## src/rtl/rab_pkg.sv

```systemverilog
// Shared types for the RAB slave-side address requesters: requester FSM
// states and the buffered AXI address beat.
package rab_pkg;

  // Beat field widths. The requester ports are sized from the same values,
  // so a requester instantiated with other ID/USER widths must be paired
  // with a matching edit here.
  localparam int unsigned RAB_ADDR_W = 32;
  localparam int unsigned RAB_ID_W   = 8;
  localparam int unsigned RAB_LEN_W  = 8;
  localparam int unsigned RAB_SIZE_W = 3;
  localparam int unsigned RAB_USER_W = 6;

  // Requester life cycle of the beat at the FIFO head.
  typedef enum logic [2:0] {
    IDLE   = 3'd0,  // nothing buffered
    LOOKUP = 3'd1,  // head presented to the core, waiting for a verdict
    ISSUE  = 3'd2,  // translated head offered to the master side
    SENT   = 3'd3,  // completion pulse back to the core
    DROP   = 3'd4   // head offered to the error-response generator
  } req_state_e;

  // One AXI address beat as buffered by the requester.
  typedef struct packed {
    logic [RAB_ADDR_W-1:0] addr;
    logic [RAB_ID_W-1:0]   id;
    logic [RAB_LEN_W-1:0]  len;
    logic [RAB_SIZE_W-1:0] size;
    logic [RAB_USER_W-1:0] user;
  } ax_beat_t;

endpackage : rab_pkg

```

## src/rtl/rab_ax_fifo.sv

```systemverilog
// Synchronous FIFO of AXI address beats with a synchronous active-high
// reset. DEPTH must be a power of two so the pointers wrap naturally; the
// count carries one extra bit so that full and empty are distinct.
module rab_ax_fifo
  import rab_pkg::*;
#(
  parameter int unsigned DEPTH = 4
) (
  input  logic                     clk,
  input  logic                     rst,
  input  logic                     i_push,
  input  ax_beat_t                 i_data,
  input  logic                     i_pop,
  output ax_beat_t                 o_data,
  output logic                     o_full,
  output logic                     o_empty,
  output logic [$clog2(DEPTH):0]   o_count
);

  localparam int unsigned PTR_W = $clog2(DEPTH);
  localparam logic [PTR_W:0] FULL_COUNT = (PTR_W + 1)'(DEPTH);

  ax_beat_t         r_mem [DEPTH];
  logic [PTR_W-1:0] r_wr_ptr;
  logic [PTR_W-1:0] r_rd_ptr;
  logic [PTR_W:0]   r_count;

  logic w_push;
  logic w_pop;

  // Overflow and underflow requests are ignored rather than corrupting state.
  assign w_push = i_push & ~o_full;
  assign w_pop  = i_pop  & ~o_empty;

  assign o_full  = (r_count == FULL_COUNT);
  assign o_empty = (r_count == '0);
  assign o_count = r_count;
  assign o_data  = r_mem[r_rd_ptr];

  // Beat storage: written on push only.
  // NOTE: the storage array has no reset; validity is tracked by the count,
  // and leaving it unreset lets it map onto plain RAM/register cells.
  always_ff @(posedge clk) begin
    if (w_push) begin
      r_mem[r_wr_ptr] <= i_data;
    end
  end

  // Pointer and occupancy bookkeeping; simultaneous push and pop keeps the count.
  always_ff @(posedge clk) begin
    if (rst) begin
      r_wr_ptr <= '0;
      r_rd_ptr <= '0;
      r_count  <= '0;
    end else begin
      if (w_push) begin
        r_wr_ptr <= r_wr_ptr + 1'b1;
      end
      if (w_pop) begin
        r_rd_ptr <= r_rd_ptr + 1'b1;
      end
      case ({w_push, w_pop})
        2'b10:   r_count <= r_count + 1'b1;
        2'b01:   r_count <= r_count - 1'b1;
        default: r_count <= r_count;
      endcase
    end
  end

endmodule : rab_ax_fifo

```

## src/rtl/rab_ax_requester.sv

```systemverilog
// Slave-side AR/AW requester of the RAB core. Buffers incoming address
// beats, presents the oldest one to the core for translation, then either
// forwards the translated beat to the master side (accept) or hands its
// ID/LEN to the error-response generator (drop). One lookup at a time,
// strictly in order.
module rab_ax_requester
  import rab_pkg::*;
#(
  parameter int unsigned C_AXI_ID_WIDTH   = RAB_ID_W,
  parameter int unsigned C_AXI_USER_WIDTH = RAB_USER_W,
  parameter int unsigned FIFO_DEPTH       = 4,
  parameter bit          IS_WRITE         = 1'b0
) (
  input  logic                        s_axi_aclk,
  input  logic                        s_axi_areset,
  // incoming beat
  input  logic [31:0]                 s_ax_addr,
  input  logic [C_AXI_ID_WIDTH-1:0]   s_ax_id,
  input  logic [7:0]                  s_ax_len,
  input  logic [2:0]                  s_ax_size,
  input  logic [C_AXI_USER_WIDTH-1:0] s_ax_user,
  input  logic                        s_ax_valid,
  output logic                        s_ax_ready,
  // translation request to the core
  output logic [31:0]                 rab_addr,
  output logic [C_AXI_ID_WIDTH-1:0]   rab_id,
  output logic [7:0]                  rab_len,
  output logic [2:0]                  rab_size,
  output logic [C_AXI_USER_WIDTH-1:0] rab_ctrl,
  output logic                        rab_type,
  output logic                        rab_addr_valid,
  input  logic                        rab_accept,
  input  logic                        rab_drop,
  input  logic [31:0]                 rab_out_addr,
  input  logic                        rab_master_select,
  output logic                        rab_sent,
  // translated outgoing beat
  output logic [31:0]                 m_ax_addr,
  output logic [C_AXI_ID_WIDTH-1:0]   m_ax_id,
  output logic [7:0]                  m_ax_len,
  output logic [2:0]                  m_ax_size,
  output logic [C_AXI_USER_WIDTH-1:0] m_ax_user,
  output logic                        m_ax_master_select,
  output logic                        m_ax_valid,
  input  logic                        m_ax_ready,
  // dropped beat to the response generator
  output logic [C_AXI_ID_WIDTH-1:0]   drop_id,
  output logic [7:0]                  drop_len,
  output logic                        drop_valid,
  input  logic                        drop_ready
);

  localparam int unsigned CNT_W = $clog2(FIFO_DEPTH) + 1;
  localparam logic [CNT_W-1:0] ONE_LEFT = CNT_W'(1);

  req_state_e r_state;
  logic       r_addr_valid;
  logic       r_m_valid;
  logic       r_drop_valid;
  logic       r_sent;
  logic [31:0] r_out_addr;
  logic        r_master_sel;

  ax_beat_t         w_in_beat;
  ax_beat_t         w_head;
  logic             w_full;
  logic             w_empty;
  logic [CNT_W-1:0] w_count;
  logic             w_push;
  logic             w_pop;
  logic             w_m_hs;
  logic             w_drop_hs;

  assign w_in_beat = '{addr: s_ax_addr, id: s_ax_id, len: s_ax_len,
                       size: s_ax_size, user: s_ax_user};

  assign s_ax_ready = ~w_full;
  assign w_push     = s_ax_valid & ~w_full;
  assign w_m_hs     = r_m_valid & m_ax_ready;
  assign w_drop_hs  = r_drop_valid & drop_ready;
  // The head leaves the buffer once the master side or the response
  // generator has taken it.
  assign w_pop      = w_m_hs | w_drop_hs;

  rab_ax_fifo #(
    .DEPTH (FIFO_DEPTH)
  ) u_fifo (
    .clk     (s_axi_aclk),
    .rst     (s_axi_areset),
    .i_push  (w_push),
    .i_data  (w_in_beat),
    .i_pop   (w_pop),
    .o_data  (w_head),
    .o_full  (w_full),
    .o_empty (w_empty),
    .o_count (w_count)
  );

  // Requester FSM with registered handshake flags; each flag is set on the
  // transition into the state that owns it, so outputs follow the state.
  // NOTE: sequential state uses <= so every register samples the
  // pre-edge values, independent of statement order.
  always_ff @(posedge s_axi_aclk) begin
    if (s_axi_areset) begin
      r_state      <= IDLE;
      r_addr_valid <= 1'b0;
      r_m_valid    <= 1'b0;
      r_drop_valid <= 1'b0;
      r_sent       <= 1'b0;
      r_out_addr   <= '0;
      r_master_sel <= 1'b0;
    end else begin
      r_sent <= 1'b0;
      case (r_state)
        IDLE: begin
          if (!w_empty) begin
            r_state      <= LOOKUP;
            r_addr_valid <= 1'b1;
          end
        end
        LOOKUP: begin
          // Accept takes precedence when the core raises both verdicts.
          if (rab_accept) begin
            r_state      <= ISSUE;
            r_addr_valid <= 1'b0;
            r_m_valid    <= 1'b1;
            r_out_addr   <= rab_out_addr;
            r_master_sel <= rab_master_select;
          end else if (rab_drop) begin
            r_state      <= DROP;
            r_addr_valid <= 1'b0;
            r_drop_valid <= 1'b1;
          end
        end
        ISSUE: begin
          if (m_ax_ready) begin
            r_state   <= SENT;
            r_m_valid <= 1'b0;
            r_sent    <= 1'b1;
          end
        end
        SENT: begin
          // The pop happened on entry, so the count is already current.
          if (!w_empty) begin
            r_state      <= LOOKUP;
            r_addr_valid <= 1'b1;
          end else begin
            r_state <= IDLE;
          end
        end
        DROP: begin
          if (drop_ready) begin
            r_drop_valid <= 1'b0;
            // The head pops on this edge; anything beyond it keeps the
            // pipeline busy, a beat pushed this cycle is picked up via IDLE.
            if (w_count > ONE_LEFT) begin
              r_state      <= LOOKUP;
              r_addr_valid <= 1'b1;
            end else begin
              r_state <= IDLE;
            end
          end
        end
        default: begin
          r_state      <= IDLE;
          r_addr_valid <= 1'b0;
          r_m_valid    <= 1'b0;
          r_drop_valid <= 1'b0;
        end
      endcase
    end
  end

  // Conflicting verdicts are tolerated (accept wins) but reported.
  always_ff @(posedge s_axi_aclk) begin
    if (!s_axi_areset && r_state == LOOKUP) begin
      assert (!(rab_accept && rab_drop))
        else $warning("rab_ax_requester: rab_accept and rab_drop both high, accept takes precedence");
    end
  end

  // Output fields come from the FIFO head and are held at zero whenever
  // their handshake is idle, so nothing stale leaks out after reset.
  // NOTE: every output gets a default before the conditional updates, which
  // keeps this block purely combinational (no latches).
  always_comb begin
    rab_addr           = '0;
    rab_id             = '0;
    rab_len            = '0;
    rab_size           = '0;
    rab_ctrl           = '0;
    m_ax_addr          = '0;
    m_ax_id            = '0;
    m_ax_len           = '0;
    m_ax_size          = '0;
    m_ax_user          = '0;
    m_ax_master_select = 1'b0;
    drop_id            = '0;
    drop_len           = '0;
    if (r_addr_valid) begin
      rab_addr = w_head.addr;
      rab_id   = w_head.id;
      rab_len  = w_head.len;
      rab_size = w_head.size;
      rab_ctrl = w_head.user;
    end
    if (r_m_valid) begin
      m_ax_addr          = r_out_addr;
      m_ax_id            = w_head.id;
      m_ax_len           = w_head.len;
      m_ax_size          = w_head.size;
      m_ax_user          = w_head.user;
      m_ax_master_select = r_master_sel;
    end
    if (r_drop_valid) begin
      drop_id  = w_head.id;
      drop_len = w_head.len;
    end
  end

  assign rab_type       = IS_WRITE;
  assign rab_addr_valid = r_addr_valid;
  assign rab_sent       = r_sent;
  assign m_ax_valid     = r_m_valid;
  assign drop_valid     = r_drop_valid;

endmodule : rab_ax_requester
```

## config.mk

```make
export PLATFORM = asap7
export DESIGN_NAME = rab_ax_requester
export DESIGN_NICKNAME = d
export VERILOG_FILES = /design/src/rtl/rab_pkg.sv /design/src/rtl/rab_ax_fifo.sv /design/src/rtl/rab_ax_requester.sv
export SDC_FILE = /design/constraint.sdc
export NUM_CORES = 1
export LEC_CHECK = 0
export ABC_AREA = 1
export BUFFER_PORTS_ARGS = -buffer_cell BUFx3_ASAP7_75t_R
export CAP_MARGIN = 20
export CORE_ASPECT_RATIO = 0.75
export CORE_MARGIN = 1
export CORE_UTILIZATION = 62
export CORNER = BC
export CTS_CLUSTER_SIZE = 25
export DETAILED_ROUTE_END_ITERATION = 8
export GPL_TIMING_DRIVEN = 1
export PLACE_DENSITY = 0.88
export SETUP_SLACK_MARGIN = 5.0
export SYNTH_ARGS = -nofsm -noshare
export SYNTH_HDL_FRONTEND = slang
export SYNTH_SLANG_ARGS = --single-unit
export TNS_END_PERCENT = 30
```

## constraint.sdc

```tcl
# times in ps, capacitances in fF
create_clock -name s_axi_aclk -period 460 [get_ports s_axi_aclk]
set_clock_uncertainty 10 [all_clocks]
set_input_delay 92 -clock s_axi_aclk [delete_from_list [all_inputs] [get_ports s_axi_aclk]]
set_output_delay 92 -clock s_axi_aclk [all_outputs]
set_load 0.5 [all_outputs]
```

# Word-level counts from Yosys, hierarchy flattened
# Memories as Yosys holds them, arrays and structs flattened. A register that Yosys moved wholly into a read port is not among the register bits.
# Cells that the tools add are included.
# word_totals
ff_bits,47
ram_bits,228
inputBits,97
out_inout_bits,137
word_cells,95
mem_count,1
# memory_table
name,depth,width,rd,rd_ports_with_merged_regs,write_ports,line,text
u_fifo.r_mem,4,57,1,1,1,rab_ax_fifo.sv:23,ax_beat_t r_mem [DEPTH];
# classes
addsub,4
n_lt_le_gt_ge,1
eq_ne,16
n_mux,40
n_bitwise,11
reduce_logical,12
# op_table
op,n
32-bit two-way mux,2
8-bit two-way mux,6
3-bit two-way mux,7
1-bit two-way mux,16
"2-bit inequality test, second input constant",8
3-bit case mux with 5 select lines,1
6-bit two-way mux,2
4-bit AND reduction,2
"3-bit by 2-bit equality test with 1-bit output, second input constant",2
"3-bit equality test, second input constant",2
3-bit zero test,2
1-bit case mux with 3 select lines,2
3-bit case mux with 2 select lines,1
3-bit OR reduction,2
1-bit AND,5
1-bit NOT,5
5-bit AND reduction,1
"2-bit by 1-bit adder with 2-bit output, second input constant",2
2-bit two-way mux,2
1-bit case mux with 4 select lines,1
2-bit OR reduction,2
"3-bit by 1-bit adder with 3-bit output, second input constant",1
"3-bit by 1-bit equality test with 1-bit output, second input constant",1
"3-bit by 1-bit greater-than comparator with 1-bit output, second input constant",1
8 further kinds,8

# Logic depth before layout (Yosys ltp)
# Gate-level depths: netlist (run 1).
# logic_depth
word_depth,6
mapped_depth,10
mapped_depth_nobuf,8

# Modules after synthesis
# A second synthesis (run 1) with hierarchy kept.
# hier_totals
hier_cells,1508
hier_area_um2,190.969
# by_module_without_submodules
mod,n_inst,cells_per_inst,area_each_um2,seq_area_each_um2
rab_ax_fifo,1,1116,149.080,69.109
rab_ax_requester,1,392,41.888,11.664

# Least setup slack after synthesis (run 1)
# No wires, ideal clock.
# synth_path
path_kind,register -> output
from,reg with a tool-made name
to,out rab_addr[23]
arrival_ps,155.6
required_time_ps,358.0
path_slack_ps,202.4
path_stages_with_launch,8
path_buffers,3
path_cell_list,DFFHQNx1 -> BUFx2 -> INVx1 -> BUFx2 -> BUFx2 -> AO21x1 -> AO21x1 -> AOI21x1
# synth_lines
item,line,text
to (decl),rab_ax_requester.sv:25,"output logic [31:0] rab_addr,"

==> results.toml, run 1 <==
[outcome]
outcome = "finished, final reports clean"

[detailed_routing]
drt-m2-wl_um = 1429
drt_wl_total_um = 3705
route.detailed.wl_per_inst_um = 2.158
wl_m3_um = 1675
drc_errors = 0
ant_nets = 0
via_per_inst = 7.470
routed-via-count = 12830
drt_iter0_drc = 275
wl_m4_um = 409
dr.pass1.iters = 6

[timing]
finalSetupTns_ps = 0
final.period_utilization_pct = 87.94
fmax_mhz = 2472
worstMarginPinSlew_ps = 216.0
final.min_clock_period_ps = 404.5
grt_setup_unrepaired = "no"
finalSetupViolCount = 0
slew_headroom_pct = 32.51
slew_violations = 0
hold_viol_final = 0

[yosys]
synthesis.instances = 1421
synth_top_area_share_pct = 43.90
synth-seq-cells = 277
syn-cell-area_um2 = 184.0
yosysMostFrequentCell = "AO21x1"
synthArstFlopShare_pct = 0
yosysSeqAreaShare_pct = 43.90
yosysWarnings = 1
synth_common_cells = "347 x AO21x1, 277 x DFFHQNx1, 237 x NOR2x1"
yosys-top-cells-area = "DFFHQNx1 44%, AO21x1 16%, NOR2x1 11%"
synth.avg_cell_area_um2 = 0.1295
ys.flop_type = "DFFHQNx1"
yosysTopAreaCell = "DFFHQNx1"
synth_cell_types = 25
synthesis.nets = 1518

[floorplanning]
dieHeight_um = 16.92
die_w_um = 21.89
coreArea_um2 = 288.9
pin_count = 234
start_util_pct = 63.68
rows = 54
die-area_um2 = 370.4

[grt]
grt_max_degree = 115
grt_pass1_wl_um = 5896
overflow = 0
grt_pass1_vias = 11950
grtUsageTotal_pct = 11.86

[clock_network]
numCtsBuffers = 30
ctsHoldBuffers = 0
cts_tree = "built"
clk-insertion-delay-late_ps = 76
cts_root_buffer = "BUFx4"
cts.sinks = 277
htree_levels = 1
postCtsSetupRepairBufs = 0
cts.clk_slew.worst_paths_ps = 13
cts_resized = 0
cts_buffer_depth = 3

[worst_setup_path]
critPathKind = "reg -> out"
endpoint_kind = "output pin"
crit_fanout = 37
rrSetupSlack_ps = 166
r2r_cells = 8
r2r_end = "u_fifo.r_mem[3][31]"
crit_arrival_ps = 303
cp.required_ps = 358
cp-endpoint = "m_ax_len[2]"
regToRegStartpoint = "u_fifo.o_count[0]"
cp-start-kind = "flip-flop"

[run]
maxCapViolCount = 0

[final_layout]
area_growth_pct = 13.50
final_core_util_pct = 72.28
final_nets = 1683
drive_gt1_share_pct = 30.89
antenna_cells = 0
fillCellCount = 1517

[pwr]
p_per_area_mw_per_mm2 = 15140
ir_drop_mv = 4.403
finalPower_mw = 3.163
leakage_nw = 130.2

[hold_path]
hp-class = "in -> reg"

[placement]
place_hpwl_um = 2373
gp_congestion = 0.5550
numPortBuffers = 232
==> worst max-delay path, cell delays in order (launching register included) <==
cell and delay, ps:
DFFHQNx1 40, INVx1 48, BUFx6f 37, AO21x1 25, AO21x1 17, AND2x2 19
NOR2x1 8, BUFx3 16
==> flip-flops by register name, summed over array words and instances, names as in the netlist, named ones only <==
register and cells:
u_fifo.r_rd_ptr 2, m_ax_valid 1, drop_valid 1, rab_sent 1
r_state 3, rab_addr_valid 1, u_fifo.o_count 3, u_fifo.r_mem 228
r_out_addr 32, u_fifo.r_wr_ptr 2, r_master_sel 1
==> final cells by class <==
cell class / count / area, um^2 / area share (%)
Clock buffer: 54 / 7.844 / 3.756
Clock inverter: 1 / 0.1166 / 0.05585
Sequential cell: 277 / 80.82 / 38.69
Inverter: 25 / 1.137 / 0.5445
Multi-Input combinational cell: 1002 / 93.33 / 44.68
Tap cell: 108 / 3.149 / 1.508
Timing Repair Buffer: 249 / 22.42 / 10.74
Tie cell: 1 / 0.04374 / 0.02094
==> cell usage in the layout, fill, tap and decap left out, drive strengths merged <==
| cell type | netlist | routed |
|---|---|---|
| OR2 | 1 | 1 |
| OAI21 | 4 | 4 |
| TIELO | 1 | 1 |
| BUF | 116 | 303 |
| OA211 | 33 | 33 |
| OA21 | 118 | 118 |
| AOI21 | 40 | 40 |
| AND2 | 27 | 27 |
| DFFHQN | 277 | 277 |
| NAND2 | 172 | 172 |
| AND3 | 4 | 4 |
| AOI22 | 1 | 1 |
| NOR2 | 239 | 239 |
| AO21 | 347 | 347 |
| INV | 25 | 26 |
| AOI211 | 2 | 2 |
| OAI22 | 1 | 1 |
| NAND3 | 8 | 8 |
| NOR3 | 5 | 5 |
==> through the flow <==
stage                     setup slack (ps)  std cells  hold slack [ps]  instance area (um^2)
after floorplan                      202.4       1421            33.30                 184.0
after global placement               148.0       1662            34.75                 200.9
after detailed placement             142.0       1662            34.66                 200.9
after CTS                            59.06       1717            14.92                 208.9
after global routing                 40.52       1717            13.11                 208.9
final                                55.47       1717            18.14                 208.9
==> report_power, final <==
part | switching [mW] | leakage, nW | internal, mW | total (mW)
logic | 0.367 | 81.8 | 0.525 | 0.892
clock network | 0.328 | 6.62 | 0.418 | 0.746
registers | 0.206 | 41.8 | 1.32 | 1.52
total | 0.900 | 130 | 2.26 | 3.16
==> how the worst min path moves through the flow <==
stage	start	endpoint	slack, ps	cells past startpoint
2_1_floorplan	u_fifo.r_mem[0][16]	u_fifo.r_mem[0][16]	33	2
3_3_place_gp	u_fifo.r_mem[0][39]	u_fifo.r_mem[0][39]	35	2
3_5_place_dp	u_fifo.r_mem[2][31]	u_fifo.r_mem[2][31]	35	2
4_1_cts	m_ax_ready	rab_sent	15	2
5_1_grt	m_ax_ready	rab_sent	13	2
6_report	m_ax_ready	rab_sent	18	2
==> metal layers <==
layer / track usage [%] / share of wire, % / vias up
M2: 28.55 / 39 / 6783
M5: 3.545 / 5.2 / 0
M1: - / - / 5071
M3: 22.52 / 45 / 781
M7: 0 / 0 / -
M6: 0 / 0 / 0
M4: 3.558 / 11 / 191
==> cells by family after synthesis <==
kind of cell / after synthesis / share of synthesized area [%]
buf+inv: 141 / 5.396
other cells: 1 / 0.02377
flops: 277 / 43.90
compound gates: 546 / 28.27
simple gates: 456 / 22.42
Power figures use the tool's default switching activity.
==> inputs of run 2 (changes only) <==
--- a/config.mk
+++ b/config.mk
@@ -8,16 +8,18 @@
 export ABC_AREA = 1
 export BUFFER_PORTS_ARGS = -buffer_cell BUFx3_ASAP7_75t_R
 export CAP_MARGIN = 20
-export CORE_ASPECT_RATIO = 0.75
 export CORE_MARGIN = 1
 export CORE_UTILIZATION = 62
 export CORNER = BC
 export CTS_CLUSTER_SIZE = 25
 export DETAILED_ROUTE_END_ITERATION = 8
+export GPL_ROUTABILITY_DRIVEN = 0
 export GPL_TIMING_DRIVEN = 1
-export PLACE_DENSITY = 0.88
+export PLACE_DENSITY = 0.87
 export SETUP_SLACK_MARGIN = 5.0
 export SYNTH_ARGS = -nofsm -noshare
 export SYNTH_HDL_FRONTEND = slang
+export SYNTH_HIERARCHICAL = 1
+export SYNTH_MINIMUM_KEEP_SIZE = 0
 export SYNTH_SLANG_ARGS = --single-unit
 export TNS_END_PERCENT = 30
==> run 2 against run 1 <==
Routed wire length shrank 2.4%. Fmax fell by 8.5%. Via count rose by 1.2%. Clock power decreased by 3.8%. Synthesized area is 3.8% higher. Power is 30% higher. Non-clock buffer count up 1. Worst setup slack worse by 38 ps. Critical path type unchanged. Highest routed layer unchanged.
==> results.toml, run 2 <==
[final_layout]
mostFrequentLayoutCells = "299 x NAND2x1, 275 x DFFHQNx1, 266 x AO21x1"
antenna_cells = 0
final_core_util_pct = 71.22
drive_gt1_share_pct = 36.54
stdcell_area_um2 = 215.3
stdcell_count = 1822
final_common_cell = "NAND2x1"
area_growth_pct = 12.76
final_nets = 1770
fillCellCount = 1630
regMostFlops = "u_fifo/r_mem"
largest_register_ffs = 228
reg_top3 = "u_fifo/r_mem: 228 flops, r_out_addr: 32 flops"

[clock_network]
postCtsSetupRepairBufs = 0
clk-insertion-delay-late_ps = 75
cts_resized = 0
cts_buffer_depth = 3
htree_levels = 1
cts.sinks = 277
cts_tree = "built"
numCtsBuffers = 30
cts_root_buffer = "BUFx4"
cts.clk_slew.worst_paths_ps = 13
ctsHoldBuffers = 0

[grt]
grtUsageTotal_pct = 11.10
grt_pass1_wl_um = 5780
overflow = 0
grt_pass1_vias = 11960
grt_max_degree = 115

[timing]
slew_violations = 0
final.period_utilization_pct = 96.13
finalSetupViolCount = 0
hold_viol_final = 0
worstMarginPinSlew_ps = 257.8
final.min_clock_period_ps = 442.2
fmax_mhz = 2261
slew_headroom_pct = 19.44
holdWs_ps = 18.41
finalSetupTns_ps = 0
grt_setup_unrepaired = "no"

[worst_setup_path]
critPathKind = "reg -> out"
crit_fanout = 114
crit_arrival_ps = 340
endpoint_kind = "output pin"
cp.required_ps = 358
cp-start-kind = "flip-flop"

[placement]
dpl.cell_count = 1768
postPlaceCellArea_um2 = 207.4
place_hpwl_um = 2359
numPortBuffers = 232

[floorplanning]
rows = 64
dieHeight_um = 19.55
start_util_pct = 63.17
coreArea_um2 = 302.3
die-area_um2 = 382.2
pin_count = 234
die_w_um = 19.55

[detailed_routing]
dr.pass1.iters = 4
drt_iter0_drc = 306
drt_wl_total_um = 3617
route.detailed.wl_per_inst_um = 1.985
drt-m2-wl_um = 1442
via_per_inst = 7.121
wl_m4_um = 378
ant_nets = 0
drc_errors = 0
wl_m3_um = 1647
routed-via-count = 12980

[yosys]
synth_simple_gate_area_share_pct = 25.26
synth_cell_types = 25
synthArstFlopShare_pct = 0
synth_comb_area_leader = "compound AO/OA/AOI/OAI gates"
yosysSeqAreaShare_pct = 42.30
yosys-top-cells-area = "DFFHQNx1 42%, NAND2x1 14%, OA21x2 12%"
synth_common_cells = "299 x NAND2x1, 277 x DFFHQNx1, 266 x AO21x1"
ys.flop_type = "DFFHQNx1"
yosysTopAreaCell = "DFFHQNx1"
synth_top_area_share_pct = 42.30
yosysWarnings = 33
yosysMostFrequentCell = "NAND2x1"
synth.avg_cell_area_um2 = 0.1266
synth-seq-cells = 277
syn-cell-area_um2 = 191.0
synth_compound_area_share_pct = 25.94
synthesis.nets = 1605
synthAdderAreaFrac_pct = 0
synthesis.instances = 1508
synthXorXnorAreaFrac_pct = 0.08398

[pwr]
leakage_nw = 139.0
switching_power_mw = 1.243
pwr-share-seq_pct = 44.9
p_comb_share_pct = 37.6
p_int_mw = 2.862
swShare_pct = 30.28
ir_drop_mv = 5.047
clkPwrFrac_pct = 17.5
p_per_area_mw_per_mm2 = 19060

[hold_path]
hp-class = "in -> reg"

[outcome]
outcome = "finished, final reports clean"

[run]
maxCapViolCount = 0
run 2: stage by stage:
step	power [mW]	worst slack [ps]
after floorplan	3.144	189.4
after global placement	3.389	141.1
after global routing	4.229	33.55
after CTS	4.112	59.09
final	4.105	17.81
after detailed placement	3.407	140.5
run 2: logic make-up (layout without fill, tap and decap cells):
kind of cell,Yosys count,in the layout
AND/OR/NAND/NOR,539,539
buffers and inverters,171,357
flip-flops,277,277
XOR/XNOR,1,1
AO/OA/AOI/OAI,519,519
other,1,1
run 2: area by class of cell:
cell class	instances	area [um^2]	area share [%]
multi-input combinational	1059	97.98	45.50
sequential	277	80.80	37.52
timing repair buffer	250	22.69	10.54
clock buffer	53	7.640	3.548
tap	128	3.732	1.733
inverter	54	2.449	1.138
tie	1	0.04374	0.02031
run 2: power by group through the flow:
| stage | registers, mW | logic, mW | clock network, mW |
|---|---|---|---|
| finish | 1.84 | 1.54 | 0.718 |
| global placement | 1.87 | 1.52 | 0 |
| floorplan | 1.82 | 1.33 | 0 |
| global route | 1.86 | 1.61 | 0.752 |
| detailed placement | 1.87 | 1.54 | 0 |
| CTS | 1.84 | 1.55 | 0.724 |
run 2: worst max-delay path: stages, from the launching register on:
cell      delay (ps)
DFFHQNx2          46
BUFx6f            35
AO21x1            41
AO21x1            18
NAND2x1           11
INVx1             14
NOR2x1             9
BUFx3             16
run 2: path summary, 6_finish.rpt:
| check | slack, ps | endpoint | startpoint | cells past startpoint |
|---|---|---|---|---|
| setup / recovery | 18 | drop_id[3] | flip-flop | 7 |
| hold / removal | 18 | rab_sent | m_ax_ready | 2 |
| setup reg to reg | 121 | u_fifo/r_mem[2][19] | u_fifo/o_count[1] | 10 |
| hold reg to reg | 35 | u_fifo/r_mem[3][49] | u_fifo/r_mem[3][49] | 2 |
run 2: routing by layer:
layer,share of wire [%],GRT usage (%)
M7,0,0
M6,0,0
M5,4.1,2.901
M4,10,2.839
M3,46,21.15
M2,40,27.37
==> inputs of run 3 (changes only) <==
--- a/config.mk
+++ b/config.mk
@@ -9,13 +9,13 @@
 export BUFFER_PORTS_ARGS = -buffer_cell BUFx3_ASAP7_75t_R
 export CAP_MARGIN = 20
 export CORE_MARGIN = 1
-export CORE_UTILIZATION = 62
+export CORE_UTILIZATION = 58
 export CORNER = BC
 export CTS_CLUSTER_SIZE = 25
 export DETAILED_ROUTE_END_ITERATION = 8
 export GPL_ROUTABILITY_DRIVEN = 0
 export GPL_TIMING_DRIVEN = 1
-export PLACE_DENSITY = 0.87
+export PLACE_DENSITY = 0.84
 export SETUP_SLACK_MARGIN = 5.0
 export SYNTH_ARGS = -nofsm -noshare
 export SYNTH_HDL_FRONTEND = slang
==> constraint.sdc (replaced) <==
# times in ps, capacitances in fF
create_clock -name s_axi_aclk -period 490 [get_ports s_axi_aclk]
set_clock_uncertainty 10 [all_clocks]
set_input_delay 98 -clock s_axi_aclk [delete_from_list [all_inputs] [get_ports s_axi_aclk]]
set_output_delay 98 -clock s_axi_aclk [all_outputs]
set_load 0.5 [all_outputs]
==> run 3 against run 2 <==
Non-clock buffer count is 2 higher. Design area increased by 0.22%. First-iteration DRC count decreased by 26%. Clock-buffer cell count rose by 3. Critical path depth grew 1. Critical path type unchanged. Critical endpoint is now rab_ctrl[2]. Largest cell class unchanged. Largest power group unchanged.
==> results.toml, run 3 (same netlist as run 2, synthesis figures left out) <==
[outcome]
outcome = "finished, final reports clean"

[grt]
grt_pass1_vias = 12070
grt_max_degree = 115
grtUsageTotal_pct = 10.70
overflow = 0
grt_pass1_wl_um = 5888

[worst_setup_path]
crit_arrival_ps = 315
r2r_cells = 9
r2r_end = "u_fifo/r_mem[0][23]"
regToRegStartpoint = "u_fifo/o_count[1]"
cp.required_ps = 382
cp-endpoint = "rab_ctrl[2]"
endpoint_kind = "output pin"
crit_fanout = 49
critPathKind = "reg -> out"
rrSetupSlack_ps = 147
cp-start-kind = "flip-flop"

[pwr]
p_per_area_mw_per_mm2 = 18020
ir_drop_mv = 4.394
leakage_nw = 138.7

[final_layout]
regMostFlops = "u_fifo/r_mem"
fillCellCount = 1692
reg_top3 = "u_fifo/r_mem: 228 flops, r_out_addr: 32 flops"
antenna_cells = 0
regArea_um2 = 80.80
area_growth_pct = 13.01
mostFrequentLayoutCells = "299 x NAND2x1, 275 x DFFHQNx1, 266 x AO21x1"
multi_input_area_um2 = 97.98
largest_register_ffs = 228
drive_gt1_share_pct = 36.74
final_common_cell = "NAND2x1"
stdcell_count = 1833
final_nets = 1773

[detailed_routing]
drt_wl_total_um = 3672
wl_m3_um = 1650
dr.pass1.iters = 4
routed-via-count = 12960
drc_errors = 0
wl_m4_um = 373
ant_nets = 0
drt_iter0_drc = 226
via_per_inst = 7.070
route.detailed.wl_per_inst_um = 2.003
drt-m2-wl_um = 1479
routed.top_layer = "M5"

[timing]
final.period_utilization_pct = 86.23
slew_headroom_pct = 40.28
slew_violations = 0
finalSetupViolCount = 0
holdWs_ps = 24.99
worst_slack_ps = 67.48
grt_setup_unrepaired = "no"
finalSetupTns_ps = 0
final.min_clock_period_ps = 422.5
hold_viol_final = 0
worstMarginPinSlew_ps = 191.1
fmax_mhz = 2367

[run]
maxCapViolCount = 0

[clock_network]
postCtsSetupRepairBufs = 0
htree_levels = 1
ctsHoldBuffers = 0
cts.sinks = 277
cts_resized = 0
cts.clk_slew.worst_paths_ps = 13
cts_buffer_depth = 3
numCtsBuffers = 31
cts_root_buffer = "BUFx4"
cts_tree = "built"
clk-insertion-delay-late_ps = 75

[placement]
place_hpwl_um = 2410
dpl.cell_count = 1775
numPortBuffers = 232
place_ws_ps = 149.2

[floorplanning]
coreArea_um2 = 322.4
die_w_um = 20.15
pin_count = 234
rows = 66
start_util_pct = 59.24
die-area_um2 = 405.8
dieHeight_um = 20.15

[hold_path]
hp-class = "in -> reg"
min_path_cells = 2
[run 3: cell type report]
class,count,share of cell area (%)
multi-input cells,1059,45.40
flip-flops and latches,277,37.44
repair buffers,252,10.40
clock buffers,56,3.756
well taps,132,1.784
inverters,54,1.128
clock inverters,2,0.06756
tie cells,1,0.02027
[run 3: how the worst min path moves through the flow]
| stage | startpoint | endpoint | slack (ps) |
|---|---|---|---|
| 2_1_floorplan | u_fifo/r_mem[0][33] | u_fifo/r_mem[0][33] | 33 |
| 3_3_place_gp | u_fifo/r_mem[3][30] | u_fifo/r_mem[3][30] | 34 |
| 3_5_place_dp | u_fifo/r_mem[3][55] | u_fifo/r_mem[3][55] | 34 |
| 4_1_cts | m_ax_ready | rab_sent | 21 |
| 5_1_grt | m_ax_ready | rab_sent | 20 |
| 6_report | m_ax_ready | rab_sent | 25 |
[run 3: critical path: stages, from the launching register on]
cell      delay, ps
DFFHQNx2         45
INVx2            41
BUFx3            48
AO21x1           22
AO21x1           17
NAND2x1           9
INVx1            12
NOR2x1            9
BUFx3            14
[run 3: metrics by stage]
stage	utilization (%)	total power [mW]	instance area, um^2
2_1_floorplan	-	2.951	191.0
3_3_place_gp	64.39	3.183	207.6
3_5_place_dp	64.39	3.198	207.6
4_1_cts	66.95	3.897	215.8
5_1_grt	66.95	4.009	215.8
6_report	66.95	3.888	215.8
[run 3: report_power, final]
part	internal, mW	switching, mW	total (mW)
Clock	0.407	0.304	0.711
Sequential	1.46	0.268	1.73
Combinational	0.838	0.607	1.45
[run 3: metal layers]
| metal | vias up | track usage (%) |
|---|---|---|
| M1 | 5247 | - |
| M3 | 681 | 20.22 |
| M4 | 151 | 2.791 |
| M5 | 0 | 3.129 |
| M2 | 6881 | 26.39 |
| M7 | - | 0 |
| M6 | 0 | 0 |
